**config.mk**
```make
export PLATFORM = asap7
export DESIGN_NAME = csr_indptr_reader
export DESIGN_NICKNAME = d
export VERILOG_FILES = /design/src/rtl/gnn_indptr_pkg.sv /design/src/rtl/csr_indptr_reader.sv
export SDC_FILE = /design/constraint.sdc
export NUM_CORES = 1
export LEC_CHECK = 0
export ABC_AREA = 1
export ABC_CLOCK_PERIOD_IN_PS = 280
export CAP_MARGIN = 10
export CORE_ASPECT_RATIO = 0.75
export CORE_MARGIN = 2
export CORE_UTILIZATION = 60
export CORNER = BC
export DETAILED_ROUTE_END_ITERATION = 10
export DONT_BUFFER_PORTS = 1
export PLACE_DENSITY = 0.85
export SLEW_MARGIN = 20
export SYNTH_ARGS = -nofsm -noshare
export SYNTH_HDL_FRONTEND = slang
export SYNTH_SLANG_ARGS = --single-unit
```
**constraint.sdc**
```tcl
# times in ps, capacitances in fF
create_clock -name clock -period 280 [get_ports clock]
set_clock_uncertainty 20 [all_clocks]
set_input_delay 14 -clock clock [delete_from_list [all_inputs] [get_ports clock]]
set_output_delay 14 -clock clock [all_outputs]
set_load 3 [all_outputs]
```
**src/rtl/gnn_indptr_pkg.sv**
```systemverilog
// Shared types for the CSR indptr consumer.
// Default widths, FSM states and row descriptor layout.
package gnn_indptr_pkg;

  localparam int DEF_DATA_W = 10;
  localparam int DEF_ROW_W  = 10;

  typedef enum logic [1:0] {
    IDLE,
    FIRST,
    RUN,
    DRAIN
  } state_t;

  typedef struct packed {
    logic [DEF_ROW_W-1:0]  row_idx;
    logic [DEF_DATA_W-1:0] row_start;
    logic [DEF_DATA_W-1:0] row_len;
  } row_desc_t;

endpackage

```
**src/rtl/csr_indptr_reader.sv**
```systemverilog
// Pops indptr[i], indptr[i+1] pairs from the FIFO and emits
// row descriptors (idx, start, len) over valid/ready.
module csr_indptr_reader
  import gnn_indptr_pkg::*;
#(
  parameter int DATA_W = DEF_DATA_W,
  parameter int ROW_W  = DEF_ROW_W
) (
  input  logic              clock,
  input  logic              reset_n,
  input  logic              start,
  input  logic [ROW_W-1:0]  num_rows,
  input  logic [DATA_W-1:0] fifo_q,
  input  logic              fifo_empty,
  output logic              fifo_rdreq,
  output logic              row_valid,
  input  logic              row_ready,
  output logic [ROW_W-1:0]  row_idx,
  output logic [DATA_W-1:0] row_start,
  output logic [DATA_W-1:0] row_len,
  output logic              busy,
  output logic              done,
  output logic              err
);

  state_t            state;
  state_t            state_nx;
  logic              inflight;
  logic [DATA_W-1:0] prev;
  logic [ROW_W-1:0]  cnt;
  logic [ROW_W-1:0]  cnt_inc;
  logic [ROW_W-1:0]  nrows;
  logic              accept;
  logic              last_row;
  logic              mono;
  logic [DATA_W-1:0] diff;

  assign accept   = row_valid && row_ready;
  assign cnt_inc  = cnt + ROW_W'(1);
  assign last_row = (cnt_inc == nrows);
  assign mono     = (fifo_q >= prev);
  assign diff     = fifo_q - prev;

  // One read outstanding at most; RUN also waits for a free slot.
  always_comb begin
    state_nx   = state;
    fifo_rdreq = 1'b0;
    unique case (state)
      IDLE: begin
        if (start && num_rows != '0)
          state_nx = FIRST;
      end
      FIRST: begin
        fifo_rdreq = !fifo_empty && !inflight;
        if (inflight)
          state_nx = RUN;
      end
      RUN: begin
        fifo_rdreq = !fifo_empty && !inflight
                     && (!row_valid || row_ready);
        if (inflight && last_row)
          state_nx = DRAIN;
      end
      DRAIN: begin
        if (accept)
          state_nx = IDLE;
      end
      default: state_nx = IDLE;
    endcase
  end

  always_ff @(posedge clock or negedge reset_n) begin
    if (!reset_n)
      state <= IDLE;
    else
      state <= state_nx;
  end

  always_ff @(posedge clock or negedge reset_n) begin
    if (!reset_n) begin
      inflight  <= 1'b0;
      prev      <= '0;
      cnt       <= '0;
      nrows     <= '0;
      row_valid <= 1'b0;
      row_idx   <= '0;
      row_start <= '0;
      row_len   <= '0;
      busy      <= 1'b0;
      done      <= 1'b0;
      err       <= 1'b0;
    end else begin
      done     <= 1'b0;
      inflight <= fifo_rdreq;
      if (accept)
        row_valid <= 1'b0;
      unique case (state)
        IDLE: begin
          if (start) begin
            err <= 1'b0;
            if (num_rows != '0) begin
              nrows <= num_rows;
              cnt   <= '0;
              busy  <= 1'b1;
            end else begin
              done <= 1'b1;
            end
          end
        end
        FIRST: begin
          if (inflight)
            prev <= fifo_q;
        end
        RUN: begin
          // A capture overrides the accept-clear: no bubble.
          if (inflight) begin
            row_valid <= 1'b1;
            row_start <= prev;
            row_idx   <= cnt;
            prev      <= fifo_q;
            cnt       <= cnt_inc;
            row_len   <= mono ? diff : '0;
            if (!mono)
              err <= 1'b1;
          end
        end
        DRAIN: begin
          if (accept) begin
            busy <= 1'b0;
            done <= 1'b1;
          end
        end
        default: ;
      endcase
    end
  end

endmodule
```
==> out/metrics.yaml, run 1 <==
setup.worst_path.class: "flip-flop to flip-flop"
startpoint: "prev[0]$_DFFE_PN0P_"
rrSetupSlack_ps: 19
avgViaCountPerCell: 6.40
reg2reg_depth: 8
hold_viol: 0
cts.sinks: 67
rows: 30
synthTopCellsByArea: "DFFASRHQNx1, NOR2x1, AO21x1"
drive_gt1_frac: 0.316
grt_max_degree: 68
synth-compound-area-share: 0.172
dp_hpwl_um: 818
io_pins: 60
rsz0062_at_grt: "no"
die_y_um: 12.4
final_cell_mix: "BUFx2, INVx1, DFFASRHQNx1, TIEHIx1, NOR2x1"
p_leak_nw: 34.3
htreeDepth: 3
fmax_ghz: 3.83
timing.rr.end: "row_len[7]$_DFFE_PN0P_"
post-route-util: 0.789
ys_seq_area_frac: 0.453
dp_slack_ps: 27.4
dr.first_iter.drc_count: 114
power_mw: 1.94
drc: 0
min_from: "fifo_q[0]"
synth_cell_type_count: 34
slew_headroom: 0.622
synthAdderAreaFrac: 0.0107
portBuffers: 0
grt_pass1_wl_um: 2040
fin_area_um2: 70.8
cts_hold_buf: 109
synthesis.instances: 408
dr.pass1.iters: 4
maxCapViolations: 0
postCtsResizedCells: 0
final_common_cell: "BUFx2"
place_area_um2: 60.0
antenna_cells: 0
crit_fanout: 9
syn_to_final_growth_pct: 26.2
cts_buffers: 9
synth_xor_xnor_area_share: 0.0754
nFillCells: 397
tns_ps: 0
vias: 4192
synth_top_area_cell: "DFFASRHQNx1"
status: "finished, final reports clean"
die_area_um2: 188
synth_comb_area_leader: "simple AND/OR/NAND/NOR gates"
reg2reg_from: "prev[0]$_DFFE_PN0P_"
clkLatencyLatePin_ps: 47
synth.avg_cell_area_um2: 0.137
gp_congestion: 0.588
track_usage: 0.0846
synth.ff_latch_count: 67
ys_warn_count: 1
synth-simple-area-share: 0.202
start_util: 0.626
nets: 617
cts_root_buffer: "BUFx4"
cp.arrival_ps: 273
power.density_nw_per_um2: 27500
max_slew.worst_pin.slew_ps: 121
cts_tree: "built"
synth_area_um2: 56.1
setup-violations-final: 0
wl_per_cell_um: 1.95
overflow: 0
hold_path_end: "prev[0]$_DFFE_PN0P_"
cts_buffer_depth: 2
peakVddDrop_v: 0.0106
end_kind: "flip-flop"
wirelength_um: 1280
die_x_um: 15.2
postCtsSetupBuffers: 0
cts.clk_slew.worst_paths_ps: 16
hp-class: "input port to flip-flop"
grt_pass1_vias: 3963
min_period_ps: 261
holdPathStages: 5
required_ps: 292
setup_ws_ps: 18.9
start_kind: "flip-flop"
yosys.area.top_type_share: 0.453
drv_slew: 0
finalCritPeriodShare: 0.933
coreArea_um2: 89.7
final_antenna_net_count: 0
report_power, final:
group	internal, mW	switching [mW]
combinational	0.490	0.531
sequential	0.498	0.128
clock	0.173	0.125
total	1.16	0.783
cell families (layout without fill, tap and decap cells):
family          Yosys count  in the layout
compound gates           92             92
fa+ha+maj                 4              4
simple gates            122            122
other cells               1             67
buf+inv                  96            217
xor+xnor                 26             26
flops                    67             67
cell type report:
type | instances | area, µm² | area share
multi-input combinational | 244 | 25.8 | 0.365
sequential | 67 | 25.4 | 0.359
timing repair buffer | 119 | 9.29 | 0.131
inverter | 83 | 3.66 | 0.0517
tie | 67 | 2.93 | 0.0414
clock buffer | 15 | 1.94 | 0.0274
tap | 60 | 1.75 | 0.0247
sequential cells by signal (all words and copies together), names as in the netlist, 2 cells and up:
register / count
cnt: 10
nrows: 10
prev: 10
row_idx: 10
row_len: 10
row_start: 10
state: 2
critical path, cell delays in order (launching register included):
cell and delay [ps]:
DFFASRHQNx1 55, NOR2x1 20, FAx1 26, INVx1 12, NOR2x1 12, AND3x2 26, NAND2x1 9, AO21x1 42
OAI21x1 19
per-layer routing:
| metal | routed length [µm] | track usage | vias up |
|---|---|---|---|
| M7 | 0 | 0 | - |
| M6 | 0 | 0 | 0 |
| M5 | 53 | 0.0270 | 0 |
| M4 | 166 | 0.0366 | 49 |
| M3 | 612 | 0.165 | 314 |
| M2 | 447 | 0.186 | 2274 |
| M1 | - | - | 1555 |
worst max path at each step:
| stage | end | slack, ps | cells after the start |
|---|---|---|---|
| finish | row_len[7]$_DFFE_PN0P_ | 19 | 8 |
| global route | row_len[7]$_DFFE_PN0P_ | 15 | 8 |
| CTS | row_len[7]$_DFFE_PN0P_ | 25 | 8 |
| detailed placement | row_len[7]$_DFFE_PN0P_ | 27 | 8 |
| global placement | row_len[7]$_DFFE_PN0P_ | 32 | 8 |
| floorplan | row_len[8]$_DFFE_PN0P_ | 54 | 9 |
per-stage QoR:
step	cells	hold slack, ps
6_report	655	1.35
5_1_grt	655	0.330
4_1_cts	649	-0.639
3_5_place_dp	525	-16.7
3_3_place_gp	525	-16.7
2_1_floorplan	474	-22.9
cell usage after synthesis (all sizes together):
| cell type | instances |
|---|---|
| NOR2 | 65 |
| AO32 | 2 |
| OA211 | 1 |
| AO22 | 6 |
| MAJ | 3 |
| OA21 | 6 |
| AND2 | 12 |
| XNOR2 | 9 |
| BUF | 13 |
| OR3 | 1 |
| AND4 | 2 |
| DFFASRHQN | 67 |
| OAI21 | 12 |
| NAND2 | 25 |
| NOR3 | 2 |
| NAND3 | 2 |
| OR2 | 1 |
| TIEHI | 1 |
| FA | 1 |
| AOI21 | 9 |
| OAI22 | 9 |
| AND3 | 12 |
| AO21 | 47 |
| XOR2 | 17 |
| INV | 83 |
Power figures use the tool's default switching activity.
==> inputs of run 2 (changes only) <==
--- a/config.mk
+++ b/config.mk
@@ -10,11 +10,11 @@
 export CAP_MARGIN = 10
 export CORE_ASPECT_RATIO = 0.75
 export CORE_MARGIN = 2
-export CORE_UTILIZATION = 60
+export CORE_UTILIZATION = 45
 export CORNER = BC
 export DETAILED_ROUTE_END_ITERATION = 10
 export DONT_BUFFER_PORTS = 1
-export PLACE_DENSITY = 0.85
+export PLACE_DENSITY = 0.69
 export SLEW_MARGIN = 20
 export SYNTH_ARGS = -nofsm -noshare
 export SYNTH_HDL_FRONTEND = slang
==> run 2 against run 1 <==
  * Die area increased by 23%
  * Combinational power about the same
  * Critical path depth is the same
  * Design area down 1.0%
  * Maximum frequency is 1.5% higher
  * Clock power shrank 9.4%
  * Sequential power down 0.6%
  * Total power shrank 3.0%
  * Critical path type unchanged
==> out/metrics.yaml, run 2 (synthesized netlist as in run 1, its figures left out) <==
peakVddDrop_v: 0.00536  # -49%
hold_viol: 0  # unchanged
vias: 3998  # -4.6%
antenna_cells: 0  # unchanged
cts_root_buffer: "BUFx4"
grt_pass1_wl_um: 1830  # -10%
track_usage: 0.0619  # -0.0227
cts.clk_slew.worst_paths_ps: 15  # about the same
intPower_mw: 1.13  # -2.7%
status: "finished, final reports clean"
drv_slew: 0  # unchanged
overflow: 0  # unchanged
p_leak_nw: 33.3  # -2.9%
die_area_um2: 231  # +23%
start_util: 0.464  # -0.162
wl_per_cell_um: 1.72  # -12%
final_cell_mix: "BUFx2, INVx1, DFFASRHQNx1, TIEHIx1, NOR2x1"
rows: 35  # +17%
power.density_nw_per_um2: 26900  # -2.0%
cts_buffers: 9  # unchanged
drc: 0  # unchanged
clkPwrFrac: 0.143  # -0.010
coreArea_um2: 121  # +35%
max_slew.worst_pin.slew_ps: 238  # +116 ps
final_common_cell: "BUFx2"
setup.worst_path.class: "flip-flop to flip-flop"
setup-violations-final: 0  # unchanged
fmax_ghz: 3.89  # +1.5%
nFillCells: 634  # +60%
slew_headroom: 0.258  # -0.364
grt_max_degree: 68  # unchanged
required_ps: 291  # about the same
combinationalPowerShare: 0.527  # +0.002
die_y_um: 13.7  # +10%
htreeDepth: 3  # unchanged
rrSetupSlack_ps: 23  # +4 ps
die_x_um: 16.9  # +11%
dr.pass1.iters: 4  # unchanged
netSwitchingPower_mw: 0.756  # -3.5%
drive_gt1_frac: 0.311  # -0.00463
dp_hpwl_um: 806  # -1.5%
share_seq_of_total_power: 0.330  # +0.008
portBuffers: 0  # unchanged
cts.sinks: 67  # unchanged
end_kind: "flip-flop"
avgViaCountPerCell: 6.05  # -5.5%
setup_ws_ps: 22.7  # +3.81 ps
wirelength_um: 1140  # -11%
nets: 614  # -0.49%
clkLatencyLatePin_ps: 46  # about the same
io_pins: 60  # unchanged
grt_pass1_vias: 3735  # -5.8%
cts_tree: "built"
rsz0062_at_grt: "no"
postCtsResizedCells: 0  # unchanged
maxCapViolations: 0  # unchanged
start_kind: "flip-flop"
dr.first_iter.drc_count: 129  # +13%
cts_buffer_depth: 2  # unchanged
hp-class: "input port to flip-flop"
gp_congestion: 0.563  # -4.2%
finalCritPeriodShare: 0.919  # -0.0136
swShare: 0.401  # -0.00198
tns_ps: 0  # unchanged
dp_slack_ps: 27.9  # +0.573 ps
min_period_ps: 257  # -3.81 ps
final_antenna_net_count: 0  # unchanged
syn_to_final_growth_pct: 24.9
crit_fanout: 9  # unchanged
cp.arrival_ps: 269  # -4 ps
==> run 2: final timing paths <==
kind,startpoint,end,depth (start not counted)
worst max-delay path,prev[0]$_DFFE_PN0P_,row_len[7]$_DFFE_PN0P_,8
worst min-delay path,fifo_q[9],row_len[9]$_DFFE_PN0P_,6
worst max register to register,prev[0]$_DFFE_PN0P_,row_len[7]$_DFFE_PN0P_,8
worst min register to register,row_len[8]$_DFFE_PN0P_,row_len[8]$_DFFE_PN0P_,1
max in group asynchronous,reset_n,row_start[0]$_DFFE_PN0P_,2
min in group asynchronous,reset_n,row_idx[7]$_DFFE_PN0P_,2
==> run 2: worst max-delay path: stages, from the launching register on <==
cell	delay, ps
DFFASRHQNx1	55
NOR2x1	20
FAx1	25
INVx1	11
NOR2x1	11
AND3x2	26
NAND2x1	10
AO21x1	42
OAI21x1	19
==> run 2: repair_timing <==
item | in CTS | in global routing
hold buffers | 111 | 1
endpoints found under the setup margin | 0 | 0
setup buffers | 0 | 0
endpoints found under the hold margin | 104 | 1
==> run 2: layer usage <==
layer | up-vias | wire [µm] | GRT usage
M7 | - | 0 | 0
M6 | 0 | 0 | 0
M5 | 0 | 42 | 0.0188
M4 | 42 | 115 | 0.0277
M3 | 207 | 504 | 0.115
M2 | 2201 | 478 | 0.143
M1 | 1548 | - | -
==> run 2: area by class of cell <==
cell class,count,area (µm²),area share
multi-input combinational,244,25.8,0.368
tap,70,2.04,0.0291
inverter,83,3.66,0.0522
tie,67,2.93,0.0418
sequential,67,25.4,0.363
clock inverter,1,0.0729,0.00104
clock buffer,13,1.63,0.0233
timing repair buffer,116,8.51,0.122
==> run 2: power groups by stage <==
stage	registers, mW	clock network (mW)	logic (mW)
after floorplan	0.600	0	0.805
after global placement	0.628	0	0.827
after detailed placement	0.630	0	0.833
after CTS	0.623	0.274	0.994
after global routing	0.632	0.286	1.04
final	0.622	0.270	0.994
==> run 2: through the flow <==
step                hold WS (ps)  instances  cell area (µm²)  total power, mW  utilization
floorplan                  -22.9        474             59.0             1.41            -
global placement           -14.3        535             60.2             1.46        0.498
detailed placement         -15.0        535             60.2             1.46        0.498
CTS                        -1.24        660             70.0             1.89        0.579
global route               0.820        661             70.1             1.96        0.579
finish                      2.21        661             70.1             1.89        0.579
